`config.mk`:
```
export PLATFORM = ihp-sg13g2
export DESIGN_NAME = chain_encoder
export DESIGN_NICKNAME = d
export VERILOG_FILES = /design/src/rtl/chain_encoder.sv
export SDC_FILE = /design/constraint.sdc
export NUM_CORES = 1
export LEC_CHECK = 0
export ABC_CLOCK_PERIOD_IN_PS = 3000
export BUFFER_PORTS_ARGS = -buffer_cell sg13g2_buf_2
export CELL_PAD_IN_SITES_DETAIL_PLACEMENT = 0
export CELL_PAD_IN_SITES_GLOBAL_PLACEMENT = 2
export CORE_UTILIZATION = 41
export CTS_CLUSTER_SIZE = 6
export DETAILED_ROUTE_END_ITERATION = 8
export HOLD_SLACK_MARGIN = 0.02
export PLACE_DENSITY_LB_ADDON = 0.1
export SLEW_MARGIN = 0
export SYNTH_ARGS = -nofsm -noshare
export SYNTH_HDL_FRONTEND = slang
export SYNTH_SLANG_ARGS = --single-unit
```
`constraint.sdc`:
```
create_clock -name clk -period 3 [get_ports clk]
set_input_delay 0.45 -clock clk [delete_from_list [all_inputs] [get_ports clk]]
set_output_delay 0.45 -clock clk [all_outputs]
set_load 0.05 [all_outputs]
```
`src/rtl/chain_encoder.sv`:
```
// chain_encoder: raster-scans a 64x64 binary image, then traces the outer
// boundary of the first object found (Moore neighbour tracing) and emits
// Freeman chain codes through a valid/ready handshake.
//
// Ports
//   clk, reset        rising-edge clock, asynchronous active-high reset
//   start             one-cycle pulse, honoured only in IDLE or DONE
//   pix_rd_en         image memory read strobe
//   pix_addr[11:0]    {row[5:0], col[5:0]}
//   pix_data          pixel, valid one cycle after pix_rd_en (1 = object)
//   code[7:0]         Freeman direction 0..7, zero-extended
//   code_valid        code is valid; consumed on code_valid & code_ready
//   code_ready        consumer ready
//   perimeter[8:0]    number of codes emitted
//   area[11:0]        count of 1-pixels (saturating)
//   start_x, start_y  row / col of first 1-pixel in raster order
//   done, error       completion flags; error on empty image or perimeter overflow
module chain_encoder #(
    parameter int MAX_PERIM = 511
) (
    input  logic        clk,
    input  logic        reset,
    input  logic        start,
    output logic        pix_rd_en,
    output logic [11:0] pix_addr,
    input  logic        pix_data,
    output logic [7:0]  code,
    output logic        code_valid,
    input  logic        code_ready,
    output logic [8:0]  perimeter,
    output logic [11:0] area,
    output logic [5:0]  start_x,
    output logic [5:0]  start_y,
    output logic        done,
    output logic        error
);

    typedef enum logic [2:0] {IDLE, SCAN, TRACE_RD, TRACE_CHK, EMIT, DONE} state_t;

    localparam logic [8:0] PMAX = 9'(MAX_PERIM);

    state_t      state;
    logic [2:0]  d;          // direction of the last move
    logic [2:0]  k;          // direction currently being probed
    logic [2:0]  n;          // probes already done in this search
    logic [5:0]  cur_r, cur_c;
    logic [5:0]  nr, nc;     // neighbour under test
    logic        oob;        // neighbour under test lies outside the image
    logic        chk_vld;    // scan read data is valid this cycle
    logic [11:0] chk_addr;   // address that pix_data belongs to during scan
    logic        found;

    // Search starts just past the backtrack position of the previous move.
    function automatic logic [2:0] first_dir(input logic [2:0] dir);
        return dir[0] ? dir + 3'd6 : dir + 3'd7;
    endfunction

    // Returns {in_range, row, col} of the neighbour of (r,c) in direction dir.
    function automatic logic [12:0] step(input logic [5:0] r, input logic [5:0] c,
                                         input logic [2:0] dir);
        logic [7:0] dr, dc, rr, cc;
        dr = 8'd0;
        dc = 8'd0;
        case (dir)
            3'd0: begin dr = 8'd0;  dc = 8'd1;  end
            3'd1: begin dr = 8'hFF; dc = 8'd1;  end
            3'd2: begin dr = 8'hFF; dc = 8'd0;  end
            3'd3: begin dr = 8'hFF; dc = 8'hFF; end
            3'd4: begin dr = 8'd0;  dc = 8'hFF; end
            3'd5: begin dr = 8'd1;  dc = 8'hFF; end
            3'd6: begin dr = 8'd1;  dc = 8'd0;  end
            3'd7: begin dr = 8'd1;  dc = 8'd1;  end
        endcase
        rr = {2'b00, r} + dr;
        cc = {2'b00, c} + dc;
        // -1 wraps to 0xFF and 64 sets bit 6, so any high bit means out of range
        return {(rr[7:6] == 2'b00) && (cc[7:6] == 2'b00), rr[5:0], cc[5:0]};
    endfunction

    logic        scan_end, found_now, hit, at_start, launch, p_in;
    logic [11:0] start_now;
    logic [5:0]  pr, pc, p_r, p_c;
    logic [2:0]  pk;

    // launch = begin a new probe at (pr,pc) in direction pk
    always_comb begin
        scan_end  = chk_vld && (chk_addr == 12'hFFF);
        found_now = found || (chk_vld && pix_data);
        start_now = found ? {start_x, start_y} : chk_addr;
        hit       = !oob && pix_data;
        at_start  = (cur_r == start_x) && (cur_c == start_y);
        pr        = cur_r;
        pc        = cur_c;
        pk        = k + 3'd1;
        launch    = 1'b0;
        case (state)
            SCAN: begin
                pr     = start_now[11:6];
                pc     = start_now[5:0];
                pk     = first_dir(3'd7);
                launch = scan_end && found_now;
            end
            TRACE_CHK: launch = !hit && (n != 3'd7);
            EMIT: begin
                pk     = first_dir(d);
                launch = code_ready && !at_start;
            end
            default: ;
        endcase
        {p_in, p_r, p_c} = step(pr, pc, pk);
    end

    always_ff @(posedge clk or posedge reset) begin
        if (reset) begin
            state      <= IDLE;
            pix_rd_en  <= 1'b0;
            pix_addr   <= '0;
            code       <= '0;
            code_valid <= 1'b0;
            perimeter  <= '0;
            area       <= '0;
            start_x    <= '0;
            start_y    <= '0;
            done       <= 1'b0;
            error      <= 1'b0;
            d          <= '0;
            k          <= '0;
            n          <= '0;
            cur_r      <= '0;
            cur_c      <= '0;
            nr         <= '0;
            nc         <= '0;
            oob        <= 1'b0;
            chk_vld    <= 1'b0;
            chk_addr   <= '0;
            found      <= 1'b0;
        end else begin
            case (state)
                IDLE, DONE: begin
                    if (start) begin
                        state     <= SCAN;
                        area      <= '0;
                        perimeter <= '0;
                        done      <= 1'b0;
                        error     <= 1'b0;
                        start_x   <= '0;
                        start_y   <= '0;
                        found     <= 1'b0;
                        chk_vld   <= 1'b0;
                        pix_rd_en <= 1'b1;
                        pix_addr  <= '0;
                    end
                end
                SCAN: begin
                    // issue side runs one cycle ahead of the check side
                    chk_vld  <= pix_rd_en;
                    chk_addr <= pix_addr;
                    if (pix_rd_en) begin
                        if (pix_addr == 12'hFFF) pix_rd_en <= 1'b0;
                        else                     pix_addr  <= pix_addr + 12'd1;
                    end
                    if (chk_vld && pix_data) begin
                        if (area != 12'hFFF) area <= area + 12'd1;
                        if (!found) begin
                            found   <= 1'b1;
                            start_x <= chk_addr[11:6];
                            start_y <= chk_addr[5:0];
                        end
                    end
                    if (scan_end) begin
                        chk_vld <= 1'b0;
                        d       <= 3'd7;
                        n       <= '0;
                        if (!found_now) begin
                            state <= DONE;
                            done  <= 1'b1;
                            error <= 1'b1;
                        end
                    end
                end
                TRACE_RD: begin
                    pix_rd_en <= 1'b0;
                    state     <= TRACE_CHK;
                end
                TRACE_CHK: begin
                    if (hit) begin
                        n <= '0;
                        if (perimeter == PMAX) begin
                            state <= DONE;
                            done  <= 1'b1;
                            error <= 1'b1;
                        end else begin
                            code       <= {5'd0, k};
                            code_valid <= 1'b1;
                            d          <= k;
                            cur_r      <= nr;
                            cur_c      <= nc;
                            perimeter  <= perimeter + 9'd1;
                            state      <= EMIT;
                        end
                    end else if (n == 3'd7) begin
                        // isolated pixel: nothing to trace
                        state <= DONE;
                        done  <= 1'b1;
                    end else begin
                        n <= n + 3'd1;
                    end
                end
                EMIT: begin
                    if (code_ready) begin
                        code_valid <= 1'b0;
                        if (at_start) begin
                            state <= DONE;
                            done  <= 1'b1;
                        end
                    end
                end
                default: state <= IDLE;
            endcase

            // Out-of-range neighbours skip the read and resolve in TRACE_CHK.
            if (launch) begin
                k     <= pk;
                cur_r <= pr;
                cur_c <= pc;
                nr    <= p_r;
                nc    <= p_c;
                oob   <= !p_in;
                if (p_in) begin
                    state     <= TRACE_RD;
                    pix_rd_en <= 1'b1;
                    pix_addr  <= {p_r, p_c};
                end else begin
                    state <= TRACE_CHK;
                end
            end
        end
    end

endmodule

```
==> metrics.yaml <==
clocking:
  htreeDepth: 4
  cts_resized: 0
  clk_latency_ns: 0.30
  cts_tree: "done"
  postCtsSetupRepairBufs: 0
  clock_path_buffers: 2
  clock_sinks: 102
  cts_buffers: 17
  cts.clk_slew.worst_paths_ns: 0.03
  cts-root-buf: "buf_8"
  hold_buffers: 0
global_route:
  antenna_found_initial: 0
  grt_usage: 0.0797
  gr-total-overflow: 0
  grt_pass1_wl_um: 35500
  grt_max_degree: 17
  grt_pass1_vias: 5059
power:
  p_per_area_nw_per_um2: 520
  leakage_nw: 926
  total_power_w: 0.00630
  ir_worst_vdd_mv: 15.7
route:
  routed_wl_um: 23100
  viasPerCell: 6.61
  wire_per_inst_um: 31.6
  ant_nets: 0
  drt_pass1_iterations: 4
  vias: 4829
  drc: 0
  first_iter_violations: 280
hold_path:
  worstHoldStart: "code[1]"
  min_to: "code[1]"
  min_path_type: "register to register"
  min_path_cells: 2
synthesis:
  yosysWarnings: 1
  ys_ff_latch: 102
  netlist_area_sq_um: 11000
  ys_seq_area_frac: 0.456
  ys_types: 35
  netlist_instances: 642
  ys.flop_type: "dfrbpq_1"
  avgSynthCellArea_sq_um: 17.1
final_layout:
  syn_to_final_growth_pct: 10.7
  final_nets: 728
  fin_area_sq_um: 12100
  diodes: 0
  drive_gt1_frac: 0.114
worst_setup_path:
  worstSetupPathType: "register to register"
  rr_startpoint: "state[2]"
  r2r_cells: 9
  r2r-end: "pix_addr[4]"
  path_buf_inv: 2
  worstPathRequired_ns: 3.18
  cp_top_family: "simple AND/OR/NAND/NOR gates"
  cp.arrival_ns: 2.62
  slowest_delay_ns: 0.47
  crit_path_frequent_cell: "mux2_1"
  end_kind: "register"
  start_kind: "register"
  rrSetupSlack_ns: 0.56
  slowest_stage: "nand4_1"
  crit_chain: "nand2b_2, nor2_1, mux2_1, buf_1, or3_1, nand3b_1, nand4_1, buf_2, mux2_1"
  crit_fanout: 8
die:
  ios: 62
  die-area_sq_um: 39400
  taps: 0
  fp.dieW_um: 198
  initial_core_util: 0.424
  die_y_um: 198
  rows: 42
  core_area_sq_um: 25800
placement:
  gp_congestion: 0.523
  port_buffers: 56
  placed_area_sq_um: 11300
  dp_hpwl_um: 18300
sta:
  finalSetupViolCount: 0
  fin_crit_ns: 2.44
  drv_fanout: 1
  worst_pin_slew_ns: 0.530
  hold_viol: 0
  slew_headroom: 0.789
  finClkSkew_ns: 0.00432
  maxSlewViolCount: 0
  rsz0062_at_grt: "false"
  fin_tns_setup_ns: 0
  period_share: 0.813
  fmax_ghz: 0.410
status:
  violations: "fanout limit"
  status: "finished with violations"
job:
  cap_violations: 0
[final cells by class]
cell class | count | area, sq um
Fill cell | 1514 | 13700
Timing Repair Buffer | 110 | 904
Multi-Input combinational cell | 470 | 5290
Clock buffer | 17 | 749
Sequential cell | 102 | 5000
Clock inverter | 10 | 54.4
Tie cell | 5 | 36.3
Inverter | 17 | 92.5
[worst max-delay path by stage]
stage	from	endpoint	slack (ns)	cells past startpoint
finish	state[2]	pix_addr[4]	0.56	9
global route	state[2]	pix_addr[7]	0.36	9
CTS	state[2]	pix_addr[4]	0.56	9
detailed placement	state[2]	pix_addr[4]	0.59	9
global placement	state[2]	pix_addr[5]	0.73	9
floorplan	reset	area[0]	0.59	1
[worst reg2reg max path: cells and delay by family (launching register included)]
family	cells	stage delay, ns
and+or+nand+nor	5	1.28
buffers and inverters	2	0.40
muxes	2	0.38
DFF	1	0.25
[layout by cell type, fill, tap and decap left out, drive strengths merged]
master  netlist  layout
tielo         1       5
inv          17      27
a21oi        37      37
and4         11      11
o21ai        63      63
nor3          8       8
mux2         86      86
or3           4       4
nand2        68      68
nand4        15      15
or2           6       6
buf          52     127
a221oi        4       4
dfrbpq      102     102
and3          3       3
or4           2       2
nand3b        5       5
a22oi         9       9
and2         13      13
a21o          8       8
nand2b        6       6
nor2         43      43
xor2         22      22
nor4          9       9
nand3        29      29
xnor2        12      12
nor2b         7       7
[layer usage]
layer	track usage	routed length, um	up-vias
Metal1	-	-	2495
Metal4	0.000112	295	0
Metal5	0	0	-
Metal3	0.134	10900	67
Metal2	0.190	11900	2267
[Yosys cell counts, types with 15 or more instances]
| cell type | number | area share |
|---|---|---|
| nor2_1 | 43 | 0.028 |
| xor2_1 | 22 | 0.029 |
| nand4_1 | 15 | 0.015 |
| inv_1 | 17 | 0.0084 |
| mux2_1 | 86 | 0.14 |
| o21ai_1 | 63 | 0.052 |
| nand2_1 | 64 | 0.042 |
| dfrbpq_1 | 102 | 0.46 |
| a21oi_1 | 37 | 0.031 |
| nand3_1 | 29 | 0.024 |
| buf_1 | 26 | 0.017 |
| buf_2 | 15 | 0.012 |
[cells by family after synthesis]
logic type,synth area share
other,0.000663
xor gates and xnor gates,0.0451
muxes,0.142
buffers and inverters,0.0600
AOI/OAI and AO/OA,0.106
and+or+nand+nor,0.189
DFF,0.456
[stage by stage]
step / setup slack, ns / hold WS, ns / cells / util
2_1_floorplan: 0.587 / 0.267 / 646 / -
3_3_place_gp: 0.732 / 0.277 / 704 / 0.438
3_5_place_dp: 0.592 / 0.279 / 704 / 0.438
4_1_cts: 0.559 / 0.289 / 731 / 0.469
5_1_grt: 0.359 / 0.306 / 731 / 0.469
6_report: 0.562 / 0.285 / 731 / 0.469
[where the power goes]
part	switching, W	internal, W	total (W)
sequential	0.000283	0.00234	0.00262
combinational	0.00150	0.000968	0.00247
clock	0.000400	0.000809	0.00121
total	0.00218	0.00412	0.00630
[sequential cells by signal, summed over array words and instances (netlist names), 2 cells and up]
signal / cells
area: 12
perimeter: 9
nc: 6
chk_addr: 12
cur_r: 6
code: 3
state: 3
cur_c: 6
nr: 6
pix_addr: 12
start_x: 6
n: 3
start_y: 6
k: 3
d: 2
(Power assumes the default switching activity.)
